Note: the PDK is modified. The flow below ran on ASAP7 with modified .lib files, in which the cells' delays, pin capacitances and power were randomly rescaled. The results are therefore not those of the original ASAP7. The other PDK files (.lef, .gds, wire RC) are unchanged.

File: src/rtl/fir_pkg.sv
// Shared definitions for the pulse-shaping FIR sequencer: state encodings,
// symbol format defaults and the FIR pipeline latency shared with the FIR instance.
package fir_pkg;

  localparam logic [3:0] ST_IDLE  = 4'b0001;
  localparam logic [3:0] ST_RUN   = 4'b0010;
  localparam logic [3:0] ST_FLUSH = 4'b0100;
  localparam logic [3:0] ST_DRAIN = 4'b1000;

  typedef enum logic [3:0] {
    IDLE  = ST_IDLE,
    RUN   = ST_RUN,
    FLUSH = ST_FLUSH,
    DRAIN = ST_DRAIN
  } state_e;

  localparam int SYMBOL_WIDTH_DEF = 16;
  localparam int SYMBOL_FRAC_DEF  = 14;
  localparam int FIR_LATENCY_DEF  = 3;

endpackage

File: src/rtl/fir_strobe_gen.sv
// Clock divider for the FIR sample strobe: counts 0..CLK_DIV-1 while enabled,
// held at zero by a synchronous clear so the first strobe lands CLK_DIV cycles in.
module fir_strobe_gen
  import fir_pkg::*;
#(
  parameter int CLK_DIV = 4
) (
  input  logic clk,
  input  logic rst_n,
  input  logic en_i,
  input  logic clr_i,
  output logic strobe_o
);

  localparam int DW = $clog2(CLK_DIV);
  localparam logic [DW-1:0] DIV_TOP = DW'(CLK_DIV - 1);

  logic [DW-1:0] div_q, div_d;

  always_comb begin
    div_d = div_q;
    if (clr_i) begin
      div_d = '0;
    end else if (en_i) begin
      div_d = (div_q == DIV_TOP) ? '0 : div_q + 1'b1;
    end
  end

  always_ff @(posedge clk or negedge rst_n) begin
    if (!rst_n) begin
      div_q <= '0;
    end else begin
      div_q <= div_d;
    end
  end

  assign strobe_o = en_i && !clr_i && (div_q == DIV_TOP);

endmodule

File: src/rtl/fir_sched.sv
// Sequencer for the BPSK pulse-shaping FIR: zero-stuffs symbols, flushes and drains
// the filter at burst end, and flags valid FIR outputs. FIR_SCHED_STATS_EN adds counters.
module fir_sched
  import fir_pkg::*;
#(
  parameter int SYMBOL_WIDTH = SYMBOL_WIDTH_DEF,
  parameter int CLK_DIV      = 4,
  parameter int UPSAMPLE     = 4,
  parameter int FILT_TAPS    = 8,
  parameter int FIR_LATENCY  = FIR_LATENCY_DEF
) (
  input  logic                           clk,
  input  logic                           rst_n,
  input  logic                           s_valid,
  input  logic signed [SYMBOL_WIDTH-1:0] s_data,
  input  logic                           s_last,
  output logic                           s_ready,
  output logic                           fir_en,
  output logic                           fir_new_sample,
  output logic signed [SYMBOL_WIDTH-1:0] fir_sample,
  output logic                           m_valid,
  output logic                           busy,
  output logic                           underflow
`ifdef FIR_SCHED_STATS_EN
  ,
  output logic [31:0]                    sym_count,
  output logic [15:0]                    underflow_count
`endif
);

  localparam int PH_W    = $clog2(UPSAMPLE + 1);
  localparam int CNT_MAX = (FILT_TAPS > FIR_LATENCY) ? FILT_TAPS : FIR_LATENCY;
  localparam int CNT_W   = $clog2(CNT_MAX + 1);
  localparam int SC_W    = $clog2(FIR_LATENCY + 1);

  state_e                         state_q, state_d;
  logic                           hold_valid_q, hold_valid_d;
  logic                           hold_last_q, hold_last_d;
  logic signed [SYMBOL_WIDTH-1:0] hold_data_q, hold_data_d;
  logic                           cur_last_q, cur_last_d;
  logic [PH_W-1:0]                phase_q, phase_d;
  logic [CNT_W-1:0]               cnt_q, cnt_d;
  logic [SC_W-1:0]                strb_cnt_q, strb_cnt_d;
  logic                           underflow_q, underflow_d;
  logic signed [SYMBOL_WIDTH-1:0] sample_q, sample_d;
  logic                           nsmp_q;
  logic                           vld_p1_q, vld_p2_q;
  logic                           strobe, take, last_eff;

  fir_strobe_gen #(.CLK_DIV(CLK_DIV)) u_strobe (
    .clk      (clk),
    .rst_n    (rst_n),
    .en_i     (state_q != IDLE),
    .clr_i    (state_q == IDLE),
    .strobe_o (strobe)
  );

  always_comb begin
    state_d      = state_q;
    hold_valid_d = hold_valid_q;
    hold_last_d  = hold_last_q;
    hold_data_d  = hold_data_q;
    cur_last_d   = cur_last_q;
    phase_d      = phase_q;
    cnt_d        = cnt_q;
    strb_cnt_d   = strb_cnt_q;
    underflow_d  = underflow_q;
    sample_d     = sample_q;
    take         = 1'b0;
    // With UPSAMPLE==1 the phase-0 strobe is also the last one, so use the symbol being taken.
    last_eff     = (phase_q == '0) ? (hold_valid_q && hold_last_q) : cur_last_q;
    unique case (state_q)
      IDLE: begin
        phase_d    = '0;
        cnt_d      = '0;
        strb_cnt_d = '0;
        if (hold_valid_q) state_d = RUN;
      end
      RUN: if (strobe) begin
        sample_d = '0;
        if (phase_q == '0) begin
          if (hold_valid_q) begin
            sample_d   = hold_data_q;
            take       = 1'b1;
            cur_last_d = hold_last_q;
          end else begin
            underflow_d = 1'b1;
            cur_last_d  = 1'b0;
          end
        end
        if (phase_q == PH_W'(UPSAMPLE - 1)) begin
          phase_d = '0;
          if (last_eff) begin
            state_d = FLUSH;
            cnt_d   = '0;
          end
        end else begin
          phase_d = phase_q + 1'b1;
        end
      end
      FLUSH: if (strobe) begin
        sample_d = '0;
        if (cnt_q == CNT_W'(FILT_TAPS - 1)) begin
          state_d = DRAIN;
          cnt_d   = '0;
        end else begin
          cnt_d = cnt_q + 1'b1;
        end
      end
      DRAIN: if (strobe) begin
        sample_d = '0;
        if (cnt_q == CNT_W'(FIR_LATENCY - 1)) begin
          state_d = IDLE;
          cnt_d   = '0;
        end else begin
          cnt_d = cnt_q + 1'b1;
        end
      end
      default: state_d = IDLE;
    endcase
    if (strobe && (strb_cnt_q != SC_W'(FIR_LATENCY))) strb_cnt_d = strb_cnt_q + 1'b1;
    if (take) hold_valid_d = 1'b0;
    if (s_valid && !hold_valid_q) begin
      hold_valid_d = 1'b1;
      hold_data_d  = s_data;
      hold_last_d  = s_last;
    end
  end

  always_ff @(posedge clk or negedge rst_n) begin
    if (!rst_n) begin
      state_q      <= IDLE;
      hold_valid_q <= 1'b0;
      hold_last_q  <= 1'b0;
      hold_data_q  <= '0;
      cur_last_q   <= 1'b0;
      phase_q      <= '0;
      cnt_q        <= '0;
      strb_cnt_q   <= '0;
      underflow_q  <= 1'b0;
      sample_q     <= '0;
      nsmp_q       <= 1'b0;
      vld_p1_q     <= 1'b0;
      vld_p2_q     <= 1'b0;
    end else begin
      state_q      <= state_d;
      hold_valid_q <= hold_valid_d;
      hold_last_q  <= hold_last_d;
      hold_data_q  <= hold_data_d;
      cur_last_q   <= cur_last_d;
      phase_q      <= phase_d;
      cnt_q        <= cnt_d;
      strb_cnt_q   <= strb_cnt_d;
      underflow_q  <= underflow_d;
      // Stage 1: sample strobe registered alongside its data
      sample_q     <= sample_d;
      nsmp_q       <= strobe;
      vld_p1_q     <= strobe && (strb_cnt_q == SC_W'(FIR_LATENCY));
      // Stage 2: lines up with the FIR o_sample register; dropped once back in IDLE
      vld_p2_q     <= vld_p1_q && (state_q != IDLE);
    end
  end

  assign s_ready        = !hold_valid_q;
  assign fir_en         = (state_q != IDLE);
  assign busy           = (state_q != IDLE);
  assign fir_new_sample = nsmp_q;
  assign fir_sample     = sample_q;
  assign m_valid        = vld_p2_q;
  assign underflow      = underflow_q;

`ifdef FIR_SCHED_STATS_EN
  function automatic logic [15:0] sat_inc16(input logic [15:0] v);
    return (v == 16'hFFFF) ? v : v + 16'd1;
  endfunction

  logic [31:0] sym_cnt_q;
  logic [15:0] uf_cnt_q;
  logic        uf_evt;

  assign uf_evt = strobe && (state_q == RUN) && (phase_q == '0) && !hold_valid_q;

  always_ff @(posedge clk or negedge rst_n) begin
    if (!rst_n) begin
      sym_cnt_q <= '0;
      uf_cnt_q  <= '0;
    end else begin
      if (take)   sym_cnt_q <= sym_cnt_q + 32'd1;
      if (uf_evt) uf_cnt_q  <= sat_inc16(uf_cnt_q);
    end
  end

  assign sym_count       = sym_cnt_q;
  assign underflow_count = uf_cnt_q;
`endif

endmodule

File: config.mk
export PLATFORM = asap7
export DESIGN_NAME = fir_sched
export DESIGN_NICKNAME = d
export VERILOG_FILES = /design/src/rtl/fir_pkg.sv /design/src/rtl/fir_strobe_gen.sv /design/src/rtl/fir_sched.sv
export SDC_FILE = /design/constraint.sdc
export NUM_CORES = 1
export LEC_CHECK = 0
export ABC_AREA = 0
export BC_NLDM_LIB_FILES = /design/modified/asap7sc7p5t_AO_RVT_FF_nldm_211120.lib /design/modified/asap7sc7p5t_INVBUF_RVT_FF_nldm_220122.lib /design/modified/asap7sc7p5t_OA_RVT_FF_nldm_211120.lib /design/modified/asap7sc7p5t_SIMPLE_RVT_FF_nldm_211120.lib /design/modified/asap7sc7p5t_SEQ_RVT_FF_nldm_220123.lib
export CORE_MARGIN = 1
export CORE_UTILIZATION = 60
export CORNER = BC
export CTS_BUF_LIST = BUFx8_ASAP7_75t_R BUFx16f_ASAP7_75t_R
export CTS_CLUSTER_SIZE = 12
export DETAILED_ROUTE_END_ITERATION = 10
export DONT_BUFFER_PORTS = 1
export PLACE_DENSITY = 0.78
export RECOVER_POWER = 100
export SYNTH_ARGS = -nofsm -noshare
export SYNTH_HDL_FRONTEND = slang
export SYNTH_SLANG_ARGS = --single-unit
File: constraint.sdc
# times in ps, capacitances in fF
create_clock -name clk -period 196 [get_ports clk]
set_input_delay 29.4 -clock clk [delete_from_list [all_inputs] [get_ports clk]]
set_output_delay 29.4 -clock clk [all_outputs]
set_load 1 [all_outputs]
File: asap7_excerpts/config.mk
# Some lines of asap7/config.mk
# A value set with ?= is a default, which the design's own settings replace.
export DONT_USE_CELLS          = *x1p*_ASAP7* *xp*_ASAP7*
export DONT_USE_CELLS          += SDF* ICG*
export IO_PLACER_H             ?= M4
export IO_PLACER_V             ?= M5
export PLACE_DENSITY ?= 0.60
export MIN_ROUTING_LAYER       ?= M2
export MIN_CLK_ROUTING_LAYER   ?= M4
export MAX_ROUTING_LAYER       ?= M7
File: asap7_excerpts/tech.lef
# Some lines of asap7/lef/asap7_tech_1x_201209.lef
LAYER M2
  TYPE ROUTING ;
  DIRECTION HORIZONTAL ;
  WIDTH 0.018 ;
  PITCH 0.045 0.036 ;
END M2
LAYER M3
  TYPE ROUTING ;
  DIRECTION VERTICAL ;
  PITCH 0.036 ;
  WIDTH 0.018 ;
END M3
LAYER M4
  TYPE ROUTING ;
  DIRECTION HORIZONTAL ;
  PITCH 0.048 ;
  WIDTH 0.024 ;
END M4
LAYER M5
  TYPE ROUTING ;
  DIRECTION VERTICAL ;
  PITCH 0.048 ;
  WIDTH 0.024 ;
END M5
LAYER M6
  TYPE ROUTING ;
  DIRECTION HORIZONTAL ;
  PITCH 0.064 ;
  WIDTH 0.032 ;
END M6
LAYER M7
  TYPE ROUTING ;
  DIRECTION VERTICAL ;
  PITCH 0.064 ;
  WIDTH 0.032 ;
  TYPE ROUTING ;
  DIRECTION VERTICAL ;
END M7
# Some lines of asap7/lef/asap7sc7p5t_28_R_1x_220121a.lef
SITE asap7sc7p5t
  CLASS CORE ;
  SIZE 0.054 BY 0.270 ;
END asap7sc7p5t
File: asap7_excerpts/setRC.tcl
# Some lines of asap7/setRC.tcl
# kohm/um and fF/um, for estimates until the routed wires are extracted.
set_layer_rc -layer M2 -resistance 4.62311E-02 -capacitance 1.84542E-01
set_layer_rc -layer M3 -resistance 3.63251E-02 -capacitance 1.53955E-01
set_layer_rc -layer M4 -resistance 2.03083E-02 -capacitance 1.89434E-01
set_layer_rc -layer M5 -resistance 1.93005E-02 -capacitance 1.71593E-01
set_layer_rc -layer M6 -resistance 1.18619E-02 -capacitance 1.76146E-01
set_layer_rc -layer M7 -resistance 1.25311E-02 -capacitance 1.47030E-01
set_wire_rc -signal -resistance 3.23151E-02 -capacitance 1.73323E-01
set_wire_rc -clock -resistance 5.13971E-02 -capacitance 1.44549E-01
File: asap7_excerpts/modified/cells.lib
/* Modified .lib (not the original ASAP7 values) */
/* An excerpt, not the whole library; the values are the modified ones that the flow read. It holds,
   for a selection of cell families, the type with the most total area after synthesis of run 1.
   Some cells of the worst setup path after layout of run 1 are included. Delay tables are given for
   some arcs of that path, cut to the rows and columns near its slews and loads. The other tables
   are samples, cut to their first index points. All files have the units and conditions of the
   first. Other cells, attributes and tables are omitted. */
/* /design/modified/asap7sc7p5t_AO_RVT_FF_nldm_211120.lib (modified) */
library (asap7sc7p5t_AO_RVT_FF_nldm_211120) {
  delay_model : table_lookup;
  capacitive_load_unit (1,ff);
  leakage_power_unit : "1pW";
  time_unit : "1ps";
  voltage_unit : "1V";
  nom_voltage : 0.77;
  lu_table_template (delay_template_7x7_x1) {
    variable_1 : input_net_transition;
    variable_2 : total_output_net_capacitance;
  }
  power_lut_template (power_template_7x7_x1) {
    variable_1 : input_transition_time;
    variable_2 : total_output_net_capacitance;
  }
  cell (AO21x1_ASAP7_75t_R) {
    area : 0.08748;
    leakage_power () {
      value : 174.692;
    }
    pin (Y) {
      direction : output;
      function : "(A1 * A2) + (B)";
      max_capacitance : 46.08;
      timing () {
        related_pin : "A1";
        timing_sense : positive_unate;
        timing_type : combinational;
        cell_rise (delay_template_7x7_x1) {
          index_1 ("5, 10");
          index_2 ("0.72, 1.44");
          values ( \
            "9.22912, 10.9317", \
            "9.88627, 11.5916" \
          );
        }
      }
      internal_power () {
        related_pin : "B";
        when : "(!A1 * !A2)";
        rise_power (power_template_7x7_x1) {
          index_1 ("5, 10");
          index_2 ("0.72, 1.44");
          values ( \
            "0.123317, 0.129119", \
            "0.117396, 0.12217" \
          );
        }
      }
    }
    pin (A1) {
      direction : input;
      capacitance : 0.582808;
    }
    pin (A2) {
      direction : input;
      capacitance : 0.596123;
    }
    pin (B) {
      direction : input;
      capacitance : 0.596395;
    }
  }
}
/* /design/modified/asap7sc7p5t_INVBUF_RVT_FF_nldm_220122.lib (modified) */
library (asap7sc7p5t_INVBUF_RVT_FF_nldm_211120) {
  lu_table_template (delay_template_7x7_x1) {
    variable_1 : input_net_transition;
    variable_2 : total_output_net_capacitance;
  }
  cell (BUFx12f_ASAP7_75t_R) {
    area : 0.26244;
    leakage_power () {
      value : 819.32;
    }
    pin (Y) {
      direction : output;
      function : "A";
      max_capacitance : 368.64;
      timing () {
        related_pin : "A";
        timing_sense : positive_unate;
        timing_type : combinational;
        cell_rise (delay_template_7x7_x1) {
          index_1 ("5, 10");
          index_2 ("5.76, 11.52");
          values ( \
            "8.35634, 9.67652", \
            "9.43597, 10.7532" \
          );
        }
      }
    }
    pin (A) {
      direction : input;
      capacitance : 2.49768;
    }
  }
  cell (INVx1_ASAP7_75t_R) {
    area : 0.04374;
    leakage_power () {
      value : 44.0319;
    }
    pin (Y) {
      direction : output;
      function : "!A";
      max_capacitance : 46.08;
    }
    pin (A) {
      direction : input;
      capacitance : 0.847808;
    }
  }
  cell (INVx3_ASAP7_75t_R) {
    area : 0.0729;
    pin (Y) {
      direction : output;
      function : "!A";
      max_capacitance : 92.16;
      timing () {
        related_pin : "A";
        timing_sense : negative_unate;
        timing_type : combinational;
        cell_fall (delay_template_7x7_x1) {
          index_1 ("20, 40");
          index_2 ("1.44, 2.88, 5.76");
          values ( \
            "3.63521, 4.94222, 6.94164", \
            "4.51044, 6.22596, 8.91768" \
          );
        }
      }
    }
    pin (A) {
      direction : input;
      capacitance : 2.42972;
    }
  }
  cell (INVx8_ASAP7_75t_R) {
    area : 0.1458;
    pin (Y) {
      direction : output;
      function : "!A";
      max_capacitance : 368.64;
      timing () {
        related_pin : "A";
        timing_sense : negative_unate;
        timing_type : combinational;
        cell_fall (delay_template_7x7_x1) {
          index_1 ("40, 80");
          index_2 ("5.76, 11.52");
          values ( \
            "5.52884, 7.83816", \
            "6.82854, 9.86208" \
          );
        }
      }
    }
    pin (A) {
      direction : input;
      capacitance : 6.35052;
    }
  }
}
/* /design/modified/asap7sc7p5t_OA_RVT_FF_nldm_211120.lib (modified) */
library (asap7sc7p5t_OA_RVT_FF_nldm_211120) {
  lu_table_template (delay_template_7x7_x1) {
    variable_1 : input_net_transition;
    variable_2 : total_output_net_capacitance;
  }
  power_lut_template (power_template_7x7_x1) {
    variable_1 : input_transition_time;
    variable_2 : total_output_net_capacitance;
  }
  cell (OAI21x1_ASAP7_75t_R) {
    area : 0.11664;
    leakage_power () {
      value : 235.347;
    }
    pin (Y) {
      direction : output;
      function : "(!A1 * !A2) + (!B)";
      max_capacitance : 46.08;
      timing () {
        related_pin : "A2";
        timing_sense : negative_unate;
        timing_type : combinational;
        cell_rise (delay_template_7x7_x1) {
          index_1 ("40, 80");
          index_2 ("0.72, 1.44, 2.88");
          values ( \
            "8.89063, 10.6706, 13.7842", \
            "11.5424, 13.7471, 17.5888" \
          );
        }
      }
      internal_power () {
        related_pin : "B";
        when : "(!A1 * A2)";
        rise_power (power_template_7x7_x1) {
          index_1 ("5, 10, 20");
          index_2 ("0.72, 1.44, 2.88");
          values ( \
            "0.605247, 0.61695, 0.633227", \
            "0.591226, 0.598288, 0.613209", \
            "0.591393, 0.596753, 0.602336" \
          );
        }
      }
    }
    pin (A1) {
      direction : input;
      capacitance : 1.67293;
    }
    pin (A2) {
      direction : input;
      capacitance : 1.45654;
    }
    pin (B) {
      direction : input;
      capacitance : 1.8615;
    }
  }
}
/* /design/modified/asap7sc7p5t_SIMPLE_RVT_FF_nldm_211120.lib (modified) */
library (asap7sc7p5t_SIMPLE_RVT_FF_nldm_250407) {
  lu_table_template (delay_template_7x7) {
    variable_1 : input_net_transition;
    variable_2 : total_output_net_capacitance;
  }
  cell (AND2x2_ASAP7_75t_R) {
    area : 0.08748;
    cell_leakage_power : 129.773;
    leakage_power () {
      value : 129.773;
    }
    pin (Y) {
      direction : output;
      function : "(A * B)";
      max_capacitance : 92.16;
    }
    pin (A) {
      direction : input;
      capacitance : 0.803048;
    }
    pin (B) {
      direction : input;
      capacitance : 0.819356;
    }
  }
  cell (AND4x1_ASAP7_75t_R) {
    area : 0.10206;
    pin (Y) {
      direction : output;
      function : "(A * B * C * D)";
      max_capacitance : 46.08;
      timing () {
        related_pin : "B";
        timing_sense : positive_unate;
        timing_type : combinational;
        cell_rise (delay_template_7x7) {
          index_1 ("40, 80, 160");
          index_2 ("11.52, 23.04, 46.08");
          values ( \
            "37.3616, 56.7963, 95.4285", \
            "40.5372, 60.0741, 98.7264", \
            "45.1272, 64.7181, 103.606" \
          );
        }
      }
    }
    pin (A) {
      direction : input;
      capacitance : 0.933778;
    }
    pin (B) {
      direction : input;
      capacitance : 0.87168;
    }
    pin (C) {
      direction : input;
      capacitance : 0.869198;
    }
    pin (D) {
      direction : input;
      capacitance : 0.89468;
    }
  }
  cell (NAND2x1_ASAP7_75t_R) {
    area : 0.08748;
    cell_leakage_power : 208.115;
    leakage_power () {
      value : 208.115;
    }
    pin (Y) {
      direction : output;
      function : "(!A) + (!B)";
      max_capacitance : 46.08;
    }
    pin (A) {
      direction : input;
      capacitance : 1.41346;
    }
    pin (B) {
      direction : input;
      capacitance : 1.41552;
    }
  }
  cell (NAND2x2_ASAP7_75t_R) {
    area : 0.1458;
    pin (Y) {
      direction : output;
      function : "(!A) + (!B)";
      max_capacitance : 92.16;
      timing () {
        related_pin : "A";
        timing_sense : negative_unate;
        timing_type : combinational;
        cell_rise (delay_template_7x7) {
          index_1 ("10, 20");
          index_2 ("2.88, 5.76, 11.52");
          values ( \
            "10.1269, 13.6347, 20.509", \
            "13.0429, 16.7025, 23.5983" \
          );
        }
      }
    }
    pin (A) {
      direction : input;
      capacitance : 2.74981;
    }
    pin (B) {
      direction : input;
      capacitance : 2.91051;
    }
  }
  cell (NOR2x1_ASAP7_75t_R) {
    area : 0.08748;
    cell_leakage_power : 61.9284;
    leakage_power () {
      value : 61.9284;
    }
    pin (Y) {
      direction : output;
      function : "(!A * !B)";
      max_capacitance : 46.08;
      timing () {
        related_pin : "A";
        timing_sense : negative_unate;
        timing_type : combinational;
        cell_rise (delay_template_7x7) {
          index_1 ("5, 10, 20");
          index_2 ("0.72, 1.44");
          values ( \
            "3.50086, 4.47556", \
            "4.12969, 5.1355", \
            "4.93982, 6.13902" \
          );
        }
      }
    }
    pin (A) {
      direction : input;
      capacitance : 1.31822;
    }
    pin (B) {
      direction : input;
      capacitance : 1.33607;
    }
  }
  cell (OR3x1_ASAP7_75t_R) {
    area : 0.08748;
    cell_leakage_power : 127.412;
    leakage_power () {
      value : 127.412;
    }
    pin (Y) {
      direction : output;
      function : "(A) + (B) + (C)";
      max_capacitance : 46.08;
      timing () {
        related_pin : "A";
        timing_sense : positive_unate;
        timing_type : combinational;
        cell_rise (delay_template_7x7) {
          index_1 ("5, 10, 20");
          index_2 ("0.72, 1.44");
          values ( \
            "5.19248, 6.27437", \
            "5.92394, 7.00721", \
            "6.92307, 8.02194" \
          );
        }
      }
    }
    pin (A) {
      direction : input;
      capacitance : 0.947858;
    }
    pin (B) {
      direction : input;
      capacitance : 0.889121;
    }
    pin (C) {
      direction : input;
      capacitance : 0.937089;
    }
  }
  cell (TIEHIx1_ASAP7_75t_R) {
    area : 0.04374;
    cell_leakage_power : 2.11887;
    leakage_power () {
      value : 2.11887;
    }
    pin (H) {
      direction : output;
      function : "1";
    }
  }
  cell (XOR2x1_ASAP7_75t_R) {
    area : 0.17496;
    cell_leakage_power : 364.161;
    leakage_power () {
      value : 364.161;
    }
    pin (Y) {
      direction : output;
      function : "(A * !B) + (!A * B)";
      max_capacitance : 46.08;
      timing () {
        related_pin : "A";
        timing_sense : non_unate;
        timing_type : combinational;
        cell_rise (delay_template_7x7) {
          index_1 ("5, 10");
          index_2 ("0.72, 1.44");
          values ( \
            "6.39913, 7.95223", \
            "7.29046, 8.85064" \
          );
        }
      }
    }
    pin (A) {
      direction : input;
      capacitance : 2.34662;
    }
    pin (B) {
      direction : input;
      capacitance : 2.34175;
    }
  }
}
/* /design/modified/asap7sc7p5t_SEQ_RVT_FF_nldm_220123.lib (modified) */
library (asap7sc7p5t_SEQ_RVT_FF_nldm_220123) {
  lu_table_template (delay_template_7x7) {
    variable_1 : input_net_transition;
    variable_2 : total_output_net_capacitance;
  }
  power_lut_template (passive_power_template_7x1) {
    variable_1 : input_transition_time;
  }
  cell (DFFASRHQNx1_ASAP7_75t_R) {
    area : 0.37908;
    leakage_power () {
      value : 364.182;
    }
    pin (QN) {
      direction : output;
      function : "IQN";
      max_capacitance : 46.08;
      timing () {
        related_pin : "CLK";
        timing_sense : non_unate;
        timing_type : rising_edge;
        cell_rise (delay_template_7x7) {
          index_1 ("5, 10, 20");
          index_2 ("5.76, 11.52");
          values ( \
            "40.308, 52.1614", \
            "41.4068, 53.2868", \
            "43.3585, 55.234" \
          );
        }
      }
    }
    pin (CLK) {
      direction : input;
      capacitance : 0.538373;
      internal_power () {
        when : "(!D * !RESETN * !SETN * !QN)";
        rise_power (passive_power_template_7x1) {
          index_1 ("5, 10");
          values ( \
            "0.471645, 0.464821" \
          );
        }
      }
    }
    pin (D) {
      direction : input;
      capacitance : 0.667069;
    }
    pin (RESETN) {
      direction : input;
      capacitance : 0.859113;
    }
    pin (SETN) {
      direction : input;
      capacitance : 1.24597;
    }
    ff (IQN,IQNN) {
      clear : "!SETN";
      clocked_on : "CLK";
      next_state : "!D";
      preset : "!RESETN";
    }
  }
}
Results with the modified .lib:
Cells and area after synthesis of run 1, for the excerpt's cell types
{"cell_type": "DFFASRHQNx1", "n": 54, "total_area_um2": 20.470}
{"cell_type": "AO21x1", "n": 31, "total_area_um2": 2.712}
{"cell_type": "OAI21x1", "n": 21, "total_area_um2": 2.449}
{"cell_type": "NOR2x1", "n": 23, "total_area_um2": 2.012}
{"cell_type": "INVx1", "n": 32, "total_area_um2": 1.400}
{"cell_type": "BUFx12f", "n": 4, "total_area_um2": 1.050}
{"cell_type": "OR3x1", "n": 12, "total_area_um2": 1.050}
{"cell_type": "AND2x2", "n": 6, "total_area_um2": 0.525}
{"cell_type": "NAND2x1", "n": 6, "total_area_um2": 0.525}
{"cell_type": "AND4x1", "n": 4, "total_area_um2": 0.408}
{"cell_type": "XOR2x1", "n": 1, "total_area_um2": 0.175}
{"cell_type": "INVx8", "n": 1, "total_area_um2": 0.146}
{"cell_type": "NAND2x2", "n": 1, "total_area_um2": 0.146}
{"cell_type": "INVx3", "n": 1, "total_area_um2": 0.073}
{"cell_type": "TIEHIx1", "n": 1, "total_area_um2": 0.044}
{"cell_type": "other types (22)", "n": 52, "total_area_um2": 5.759}
{"cell_type": "all cells", "n": 250, "total_area_um2": 38.943}

Slew, load and delay along the final worst setup path of run 1
Loads are pin plus wire capacitance. Wire resistance can move a delay away from a plain table lookup.
{"block": "layout_path_start", "path_kind": "reg-to-reg", "launch_clk_at_ps": 26.9}
{"cell_type": "DFFASRHQNx1", "arc": "CLK -> QN", "edges": "rise -> rise", "input_wire_delay_ps": 0.0, "in_slew_ps": 11.5, "fanout": 8, "load_cap_fF": 10.26, "cell_delay_ps": 50.6, "out_arrival_ps": 77.5}
{"cell_type": "AND4x1", "arc": "B -> Y", "edges": "rise -> rise", "input_wire_delay_ps": 0.5, "in_slew_ps": 52.3, "fanout": 10, "load_cap_fF": 15.96, "cell_delay_ps": 43.7, "out_arrival_ps": 121.7}
{"cell_type": "INVx8", "arc": "A -> Y", "edges": "rise -> fall", "input_wire_delay_ps": 4.1, "in_slew_ps": 69.1, "fanout": 7, "load_cap_fF": 9.43, "cell_delay_ps": 7.6, "out_arrival_ps": 133.4}
{"cell_type": "NAND2x2", "arc": "A -> Y", "edges": "fall -> rise", "input_wire_delay_ps": 1.6, "in_slew_ps": 13.6, "fanout": 4, "load_cap_fF": 5.22, "cell_delay_ps": 13.9, "out_arrival_ps": 148.9}
{"cell_type": "INVx3", "arc": "A -> Y", "edges": "rise -> fall", "input_wire_delay_ps": 0.5, "in_slew_ps": 20.8, "fanout": 3, "load_cap_fF": 2.69, "cell_delay_ps": 4.7, "out_arrival_ps": 154.1}
{"cell_type": "OA21x2", "arc": "B -> Y", "edges": "fall -> fall", "input_wire_delay_ps": 0.2, "in_slew_ps": 5.9, "fanout": 16, "load_cap_fF": 26.29, "cell_delay_ps": 25.7, "out_arrival_ps": 180.1}
{"cell_type": "OAI21x1", "arc": "A2 -> Y", "edges": "fall -> rise", "input_wire_delay_ps": 5.9, "in_slew_ps": 53.6, "fanout": 1, "load_cap_fF": 0.85, "cell_delay_ps": 10.1, "out_arrival_ps": 196.2}
{"block": "layout_path_end", "arrival_ps": 196.2, "required_ps": 212.4, "setup_slack_ps": 16.2}

Results with the modified .lib:
==> results of run 1 <==
## sequential cells by signal, summed over array words and instances (netlist names)
signal,count
underflow,1
fir_sample,16
fir_new_sample,1
strb_cnt_q,2
u_strobe.div_q,2
m_valid,1
cur_last_q,1
state_q,4
hold_last_q,1
vld_p1_q,1
phase_q,3
hold_valid_q,1
hold_data_q,16
cnt_q,4
## worst paths after layout
path                                  end  slack, ps
hold / removal             hold_data_q[9]          3
setup / recovery           fir_sample[14]         16
min in group asynchronous        cnt_q[2]         22
setup reg to reg           fir_sample[14]         16
hold reg to reg                   m_valid         23
max in group asynchronous      state_q[0]        112
## worst register-to-register path, stage delays in order (launching register included)
cell and delay (ps):
DFFASRHQNx1 51, AND4x1 44, INVx8 12, NAND2x2 15, INVx3 5, OA21x2 26
OAI21x1 16
## where the power goes
group          switching [uW]  internal [uW]  total [uW]
clock network             148            131         280
logic                    52.9           57.6         110
registers                47.1            522         569
## cell type report
| class | count | area (um2) |
|---|---|---|
| Tie cell | 54 | 2.362 |
| Clock buffer | 5 | 0.8748 |
| Inverter | 35 | 1.677 |
| Tap cell | 58 | 1.691 |
| Fill cell | 319 | 20.85 |
| Timing Repair Buffer | 4 | 0.3353 |
| Clock inverter | 3 | 0.2333 |
| Multi-Input combinational cell | 142 | 14.08 |
| Sequential cell | 54 | 20.47 |
## kinds of logic after synthesis
kind of cell	share of synthesized area
and+or+nand+nor	0.1879
DFF	0.5256
buffers and inverters	0.1048
xor gates and xnor gates	0.008611
other	0.001123
AOI/OAI and AO/OA	0.1718
## layout by cell type (no fill, tap or decap), types with 4 or more instances in the layout
cell,netlist,final
DFFASRHQNx1,54,54
TIEHIx1,1,54
INVx1,32,32
AO21x1,31,31
NOR2x1,23,23
OAI21x1,21,21
OR3x1,12,12
OR3x2,10,10
AND2x2,6,6
NAND2x1,6,6
AND3x1,5,6
AND4x1,4,5
BUFx8,0,5
OA21x2,4,4
## stage by stage
stage | cell area, um2 | setup WS (ps)
finish | 41.73 | 16.16
global route | 41.73 | 14.33
CTS | 41.99 | 30.60
detailed placement | 40.81 | 31.45
global placement | 40.81 | 33.53
floorplan | 41.26 | 52.47
## routing by layer
metal	GRT usage	wire length, um
M2	0.1653	203
M3	0.1480	298
M4	0.03122	71
M5	0.02874	30
M6	0	0
M7	0	0
## repair_timing
action | 4_1_cts | 5_1_grt
hold buffers | 1 | 0
hold endpoints to repair | 54 | 0
setup buffers | 0 | 0
==> impl_metrics.env, run 1 <==
export IMPL_wl_um=604
export IMPL_fin_tns_setup_ps=0
export IMPL_yosys_warnings=1
export IMPL_ys_top_cells_by_area="DFFASRHQNx1 53%, AO21x1 7.0%, OAI21x1 6.3%"
export IMPL_synth_ff_type="DFFASRHQNx1"
export IMPL_fmax_mhz=5560
export IMPL_pin_count=42
export IMPL_cp_top_family="simple AND/OR/NAND/NOR gates"
export IMPL_gp_congestion=0.5095
export IMPL_hold_slack_ps=3.187
export IMPL_fin_skew_ps=1.925
export IMPL_die_area_um2=101.1
export IMPL_dp_cells=346
export IMPL_cts_max_path_buffers=2
export IMPL_holdPathStages=1
export IMPL_max_vdd_ir_drop_mv=5.325
export IMPL_core_area_um2=62.58
export IMPL_post_synth_top_count_cell="DFFASRHQNx1"
export IMPL_final_core_util=0.6668
export IMPL_yosysUniqueCellTypes=37
export IMPL_worst_pin_slew_ps=162.4
export IMPL_fin_cells=355
export IMPL_synthToLayoutAreaGrowth_pct=7.151
export IMPL_port_buffers=0
export IMPL_grt_pass1_wl_um=963
export IMPL_postCtsResizedCells=0
export IMPL_finalMaxSlewViolations=0
export IMPL_cts_buffers=5
export IMPL_power_uw=958.9
export IMPL_cp_end_kind="flop"
export IMPL_hp_class="in -> reg"
export IMPL_outcome="completed"
export IMPL_yosysSeqAreaShare=0.5256
export IMPL_via_per_inst=6.290
export IMPL_grt_max_degree=55
export IMPL_finalSetupViolCount=0
export IMPL_rr_worst_depth=6
export IMPL_clk_latency_ps=27
export IMPL_fin_crit_sh=0.9176
export IMPL_num_nets_final=316
export IMPL_worstSetupPathType="reg -> reg"
export IMPL_first_global_vias=2075
export IMPL_ant_nets=0
export IMPL_track_usage=0.07566
export IMPL_tritoncts="built"
export IMPL_die_y_um=10.06
export IMPL_path_buf_inv=2
export IMPL_power_density_nw_per_um2=22980
export IMPL_fp_dieW_um=10.06
export IMPL_crit_chain="AND4x1 -> INVx8 -> NAND2x2 -> INVx3 -> OA21x2 -> OAI21x1"
export IMPL_syn_area_um2=38.94
export IMPL_num_antenna_cells=0
export IMPL_synth_top_cell_area_share=0.5256
export IMPL_htree_levels=2
export IMPL_startpoint_type="flop"
export IMPL_timing_rr_start="state_q[2]"
export IMPL_initial_utilization=0.6223
export IMPL_first_pass_iters=3
export IMPL_max_stage_delay_ps=51
export IMPL_cp_depth=6
export IMPL_dpl_hpwl_um=439.4
export IMPL_crit_path_top_delay_cell="DFFASRHQNx1"
export IMPL_synth_commonest_cells="54 x DFFASRHQNx1, 32 x INVx1, 31 x AO21x1, 23 x NOR2x1, 21 x OAI21x1"
export IMPL_root_buffer="BUFx8"
export IMPL_async_flop_share=1.000
export IMPL_layout_drive_gt1_share=0.1414
export IMPL_ys_ff_latch=54
export IMPL_hold_start="s_data[9]"
export IMPL_rows=29
export IMPL_final_period_minus_worst_setup_slack_ps=179.8
export IMPL_syn_instance_count=250
export IMPL_rsz0062_at_grt="no"
export IMPL_wl_per_cell_um=1.701
export IMPL_globalRouteOverflowTotal=0
export IMPL_worstPathRequired_ps=212
export IMPL_hold_viol_final=0
export IMPL_vias=2233
export IMPL_cp_data_arrival_time_ps=196
export IMPL_postSynthAreaPerCell_um2=0.1558
export IMPL_clkTransAtPathRegs_ps=12
export IMPL_cp_startpoint="state_q[2]"
export IMPL_drc_errors=0
export IMPL_relSlewSlack=0.4926
export IMPL_critPathMaxFanout=16
export IMPL_clock_sinks=54
export IMPL_drt_iter0_markers=36
export IMPL_maxCapViolations=0
export IMPL_power_leakage_uw=0.03782
export IMPL_synth_top_area_cell="DFFASRHQNx1"
No activity file was read; power rests on OpenSTA's default activity.
==> run 2, diff against run 1 <==
Settings changed: CORE_ASPECT_RATIO from default to 1.5.
Results with the modified .lib:
==> run 2 against run 1 <==
  * First-iteration DRC count rose by 56%
  * Utilization shrank 0.18 points
  * Critical endpoint is now state_q[0]
  * Highest routed layer unchanged
  * Worst hold slack gained 0.13 ps
  * Non-clock buffer count grew 1
  * Register-to-register slack improved by 5 ps
  * Fmax grew 3.0%
==> impl_metrics.env, run 2 (synthesis results as in run 1) <==
export IMPL_outcome="completed"
export IMPL_clock_sinks=54
export IMPL_hold_path_end="hold_data_q[10]"
export IMPL_fin_crit_sh=0.8907
export IMPL_rr_worst_depth=6
export IMPL_tritoncts="built"
export IMPL_grt_pass1_wl_um=973
export IMPL_root_buffer="BUFx8"
export IMPL_layout_drive_gt1_share=0.1443
export IMPL_num_antenna_cells=0
export IMPL_wl_um=586
export IMPL_ff2ff_setup_slack_ps=21
export IMPL_worstSetupPathType="reg -> reg"
export IMPL_cts_buffers=5
export IMPL_relSlewSlack=0.5679
export IMPL_wl_per_cell_um=1.584
export IMPL_dp_cells=361
export IMPL_core_area_um2=63.51
export IMPL_fin_skew_ps=2.336
export IMPL_via_per_inst=6.076
export IMPL_num_nets_final=317
export IMPL_finalSetupViolCount=0
export IMPL_worstPathRequired_ps=213
export IMPL_final_cell_mix="54 x DFFASRHQNx1, 54 x TIEHIx1, 32 x INVx1"
export IMPL_dpl_hpwl_um=443.9
export IMPL_globalRouteOverflowTotal=0
export IMPL_drt_iter0_markers=56
export IMPL_power_leakage_uw=0.03808
export IMPL_routedLengthm2_um=198
export IMPL_pin_count=42
export IMPL_cp_data_arrival_time_ps=191
export IMPL_fin_tns_setup_ps=0
export IMPL_synthToLayoutAreaGrowth_pct=8.462
export IMPL_wl_m4_um=44
export IMPL_hold_start="s_data[10]"
export IMPL_die_area_um2=101.8
export IMPL_cts_max_path_buffers=2
export IMPL_first_pass_iters=2
export IMPL_final_core_util=0.6651
export IMPL_track_usage=0.07409
export IMPL_initial_utilization=0.6132
export IMPL_critPathMaxFanout=6
export IMPL_startpoint_type="flop"
export IMPL_finalMaxSlewViolations=0
export IMPL_max_vdd_ir_drop_mv=6.976
export IMPL_htree_levels=2
export IMPL_grt_max_degree=55
export IMPL_final_period_minus_worst_setup_slack_ps=174.6
export IMPL_wl_m3_um=301
export IMPL_worstReg2RegEnd="state_q[0]"
export IMPL_fin_cells=370
export IMPL_ant_nets=0
export IMPL_power_density_nw_per_um2=22470
export IMPL_postCtsResizedCells=0
export IMPL_port_buffers=0
export IMPL_clk_latency_ps=27
export IMPL_die_y_um=11.87
export IMPL_maxCapViolations=0
export IMPL_hold_viol_final=0
export IMPL_fp_dieW_um=8.578
export IMPL_vias=2248
export IMPL_rsz0062_at_grt="no"
export IMPL_cp_end_kind="flop"
export IMPL_timing_rr_start="state_q[3]"
export IMPL_clkTransAtPathRegs_ps=12
export IMPL_fmax_mhz=5728
export IMPL_gp_congestion=0.5096
export IMPL_hp_class="in -> reg"
export IMPL_holdPathStages=1
export IMPL_drc_errors=0
export IMPL_worst_pin_slew_ps=138.3
export IMPL_postCtsSetupRepairBufs=0
export IMPL_first_global_vias=2151
export IMPL_rows=36
run 2: changes by cell type in the layout (fill, tap and decap cells not counted), sizes merged:
| cell | delta |
|---|---|
| BUF | +1 |
run 2: worst max-delay path by stage:
stage	cells past startpoint	slack, ps	start	to
floorplan	7	52	state_q[2]	state_q[0]
global placement	7	38	state_q[3]	fir_sample[2]
detailed placement	7	37	state_q[3]	fir_sample[1]
CTS	7	35	state_q[3]	fir_sample[1]
global route	7	17	state_q[3]	fir_sample[3]
finish	6	21	state_q[3]	state_q[0]
run 2: layer usage:
metal / global-route usage / share of wire / vias up
M1: - / - / 853
M3: 0.1566 / 0.51 / 131
M6: 0 / 0 / 0
M2: 0.1483 / 0.34 / 1236
M4: 0.01826 / 0.075 / 28
M7: 0 / 0 / -
M5: 0.04126 / 0.070 / 0
run 2: timing repair:
action | in CTS | in global routing
hold buffers | 1 | 0
endpoints found under the hold margin | 54 | 0
setup endpoints to repair | 0 | 0
run 2: area by class of cell:
| class | instances | area [um2] |
|---|---|---|
| fillers | 338 | 21.27 |
| flip-flops and latches | 54 | 20.47 |
| multi-input cells | 142 | 14.08 |
| tie cells | 54 | 2.362 |
| well taps | 72 | 2.100 |
| inverters | 35 | 1.677 |
| clock buffers | 5 | 0.8748 |
| repair buffers | 5 | 0.4811 |
| clock inverters | 3 | 0.1895 |
run 2: critical path: stages, from the launching register on:
cell	delay, ps
DFFASRHQNx1	46
XOR2x1	21
NAND3x1	31
AO221x1	18
AND3x1	21
AND4x1	15
AO21x2	8
run 2: power breakdown:
| group | internal (uW) | leakage [uW] | switching, uW |
|---|---|---|---|
| registers | 521 | 0.0115 | 48.6 |
| clock network | 129 | 0.00135 | 140 |
| logic | 57.5 | 0.0252 | 52.5 |
| total | 708 | 0.0381 | 241 |
run 2: per-stage QoR:
step	worst slack (ps)	power [uW]	cell area (um2)	hold slack, ps
after floorplan	52.47	671.1	41.26	10.83
after global routing	16.68	971.5	42.24	2.170
after detailed placement	36.51	678.0	41.36	18.66
after CTS	35.06	951.9	42.50	3.516
final	21.42	948.9	42.24	3.314
after global placement	38.48	677.1	41.36	18.66
==> run 3, diff against run 2 <==
Settings changed: SYNTH_HIERARCHICAL from default to 1, SYNTH_MINIMUM_KEEP_SIZE from default to 0.
Results with the modified .lib:
==> run 3 against run 2 <==
  * Synthesized area down 4.4%
  * Clock-buffer cell count rose by 1
  * Clock skew decreased by 0.50 ps
  * Clock power grew 17%
  * Cell count down 4.3%
  * Power is 5.6% higher
  * Utilization is 2.9 points higher
  * Largest cell class unchanged
  * Die area is 3.5% lower
  * Flip-flop and latch count unchanged
  * Non-clock buffer count up 1
==> impl_metrics.env, run 3 <==
export IMPL_pin_count=42
export IMPL_vias=2134
export IMPL_root_buffer="BUFx8"
export IMPL_worstSetupEndpoint="fir_sample[9]"
export IMPL_yosysUniqueCellTypes=37
export IMPL_async_flop_share=1.000
export IMPL_cp_startpoint="state_q[3]"
export IMPL_fmax_mhz=5522
export IMPL_die_area_um2=98.20
export IMPL_final_cell_mix="54 x DFFASRHQNx1, 54 x TIEHIx1, 36 x INVx1"
export IMPL_synthToLayoutAreaGrowth_pct=12.26
export IMPL_crit_chain="INVx1 -> OR3x2 -> INVx1 -> OR4x2 -> INVx2 -> NAND2x1 -> NOR2x2 -> NAND2x2 -> OAI22x1"
export IMPL_relSlewSlack=0.5247
export IMPL_port_buffers=0
export IMPL_postSynthAreaPerCell_um2=0.1598
export IMPL_hp_class="in -> reg"
export IMPL_num_nets_final=303
export IMPL_core_area_um2=60.22
export IMPL_postCtsResizedCells=0
export IMPL_hold_slack_ps=2.704
export IMPL_rows=35
export IMPL_clkTransAtPathRegs_ps=13
export IMPL_dpl_hpwl_um=422.1
export IMPL_drt_iter0_markers=81
export IMPL_startpoint_type="flop"
export IMPL_final_period_minus_worst_setup_slack_ps=181.1
export IMPL_max_vdd_ir_drop_mv=6.046
export IMPL_crit_path_top_delay_cell="DFFASRHQNx1"
export IMPL_setup_slack_ps=14.92
export IMPL_ant_nets=0
export IMPL_crit_path_frequent_cell="INVx1"
export IMPL_synth_top_area_cell="DFFASRHQNx1"
export IMPL_ff2ff_setup_slack_ps=15
export IMPL_cts_buffers=5
export IMPL_timing_rr_start="state_q[3]"
export IMPL_first_global_vias=2139
export IMPL_routedLengthm2_um=172
export IMPL_wl_per_cell_um=1.588
export IMPL_outcome="completed"
export IMPL_power_density_nw_per_um2=23970
export IMPL_fp_dieW_um=8.431
export IMPL_drc_errors=0
export IMPL_power_leakage_uw=0.03599
export IMPL_grt_pass1_wl_um=956
export IMPL_wl_um=562
export IMPL_ys_top_cells_by_area="DFFASRHQNx1 55%, OAI22x1 6.3%, AO21x1 6.1%"
export IMPL_initial_utilization=0.6182
export IMPL_num_antenna_cells=0
export IMPL_syn_instance_count=233
export IMPL_yosysSeqAreaShare=0.5499
export IMPL_grt_max_degree=55
export IMPL_globalRouteOverflowTotal=0
export IMPL_max_stage_delay_ps=39
export IMPL_finalMaxSlewViolations=0
export IMPL_fin_skew_ps=1.837
export IMPL_clk_latency_ps=27
export IMPL_rr_worst_depth=9
export IMPL_die_y_um=11.65
export IMPL_htree_levels=2
export IMPL_critPathMaxFanout=16
export IMPL_maxCapViolations=0
export IMPL_wl_m4_um=49
export IMPL_synth_commonest_cells="54 x DFFASRHQNx1, 33 x INVx1, 26 x AO21x1, 24 x NOR2x1, 16 x OAI22x1"
export IMPL_post_synth_top_count_cell="DFFASRHQNx1"
export IMPL_synth_ff_type="DFFASRHQNx1"
export IMPL_cp_data_arrival_time_ps=198
export IMPL_worstReg2RegEnd="fir_sample[9]"
export IMPL_final_area_um2=41.79
export IMPL_worst_pin_slew_ps=152.1
export IMPL_cp_end_kind="flop"
export IMPL_placed_cell_area_um2=40.44
export IMPL_worstPathRequired_ps=213
export IMPL_first_pass_iters=3
export IMPL_gp_congestion=0.5345
export IMPL_wl_m3_um=298
export IMPL_hold_viol_final=0
export IMPL_tritoncts="built"
export IMPL_worstSetupPathType="reg -> reg"
export IMPL_via_per_inst=6.028
export IMPL_dp_slack_ps=19.25
export IMPL_clock_sinks=54
export IMPL_num_fill_cells=337
export IMPL_fin_tns_setup_ps=0
export IMPL_ys_ff_latch=54
export IMPL_finalSetupViolCount=0
export IMPL_postCtsSetupRepairBufs=0
export IMPL_yosys_warnings=33
export IMPL_layout_drive_gt1_share=0.1127
export IMPL_cts_max_path_buffers=2
export IMPL_synth_top_cell_area_share=0.5499
export IMPL_track_usage=0.07672
export IMPL_cts_hold_buf=1
export IMPL_syn_area_um2=37.22
export IMPL_rsz0062_at_grt="no"
export IMPL_fin_crit_sh=0.9239
[run 3: changes by cell type in the layout (fill, tap and decap cells not counted), moves of 3 or more]
cell and change:
OAI21x1 -12, AOI21x1 +3, OAI22x1 +16, AND3x1 -5, AO21x1 -5, OA21x2 -3
AND4x1 -3, OR4x1 +3, OR3x2 -9, OR3x1 -8, INVx1 +4
[run 3: worst min-delay path by stage]
stage | depth (start not counted) | startpoint | endpoint | slack [ps]
5_1_grt | 1 | s_data[3] | hold_data_q[3] | 2
6_report | 1 | s_data[9] | hold_data_q[9] | 3
2_1_floorplan | 0 | rst_n | state_q[0] | 11
3_3_place_gp | 0 | rst_n | hold_last_q | 19
3_5_place_dp | 0 | rst_n | hold_last_q | 19
4_1_cts | 1 | s_data[15] | hold_data_q[15] | 4
[run 3: layout make-up]
type                       count  area [um2]  area share
timing repair buffer           6      0.4957     0.01186
tap                           70       2.041     0.04885
clock inverter                 2      0.1166    0.002791
sequential                    54       20.47      0.4899
clock buffer                   6       1.196     0.02861
tie                           54       2.362     0.05652
multi-input combinational    125       13.44      0.3217
inverter                      37       1.662     0.03978
[run 3: worst max-delay path: cells and delay by family, from the launching register on]
family                 cells  cell delay (ps)
buffers and inverters      3               30
and+or+nand+nor            5               79
AOI/OAI and AO/OA          1               13
DFF                        1               39
[run 3: cells by family (layout without fill, tap and decap cells)]
family,after synthesis,after routing,share of synthesized area
xor+xnor,2,2,0.009401
compound gates,68,68,0.2072
other cells,2,54,0.002350
buf+inv,52,51,0.08696
flops,54,54,0.5499
simple gates,55,55,0.1441
[run 3: power breakdown]
| part | internal (uW) | switching, uW | leakage (uW) |
|---|---|---|---|
| clock network | 175 | 140 | 0.00179 |
| logic | 54.7 | 51.7 | 0.0227 |
| registers | 521 | 59.9 | 0.0115 |
[run 3: stage by stage]
step	instances	power [uW]	utilization
after floorplan	285	679.3	-
after global placement	345	684.6	0.6717
after detailed placement	345	686.4	0.6717
after CTS	354	1007	0.6947
after global routing	354	1027	0.6939
final	354	1002	0.6939
[run 3: layer usage]
metal,part of all wire,GRT usage
M6,0,0
M5,0.073,0.03841
M7,0,0
M4,0.087,0.02438
M3,0.53,0.1646
M2,0.31,0.1491
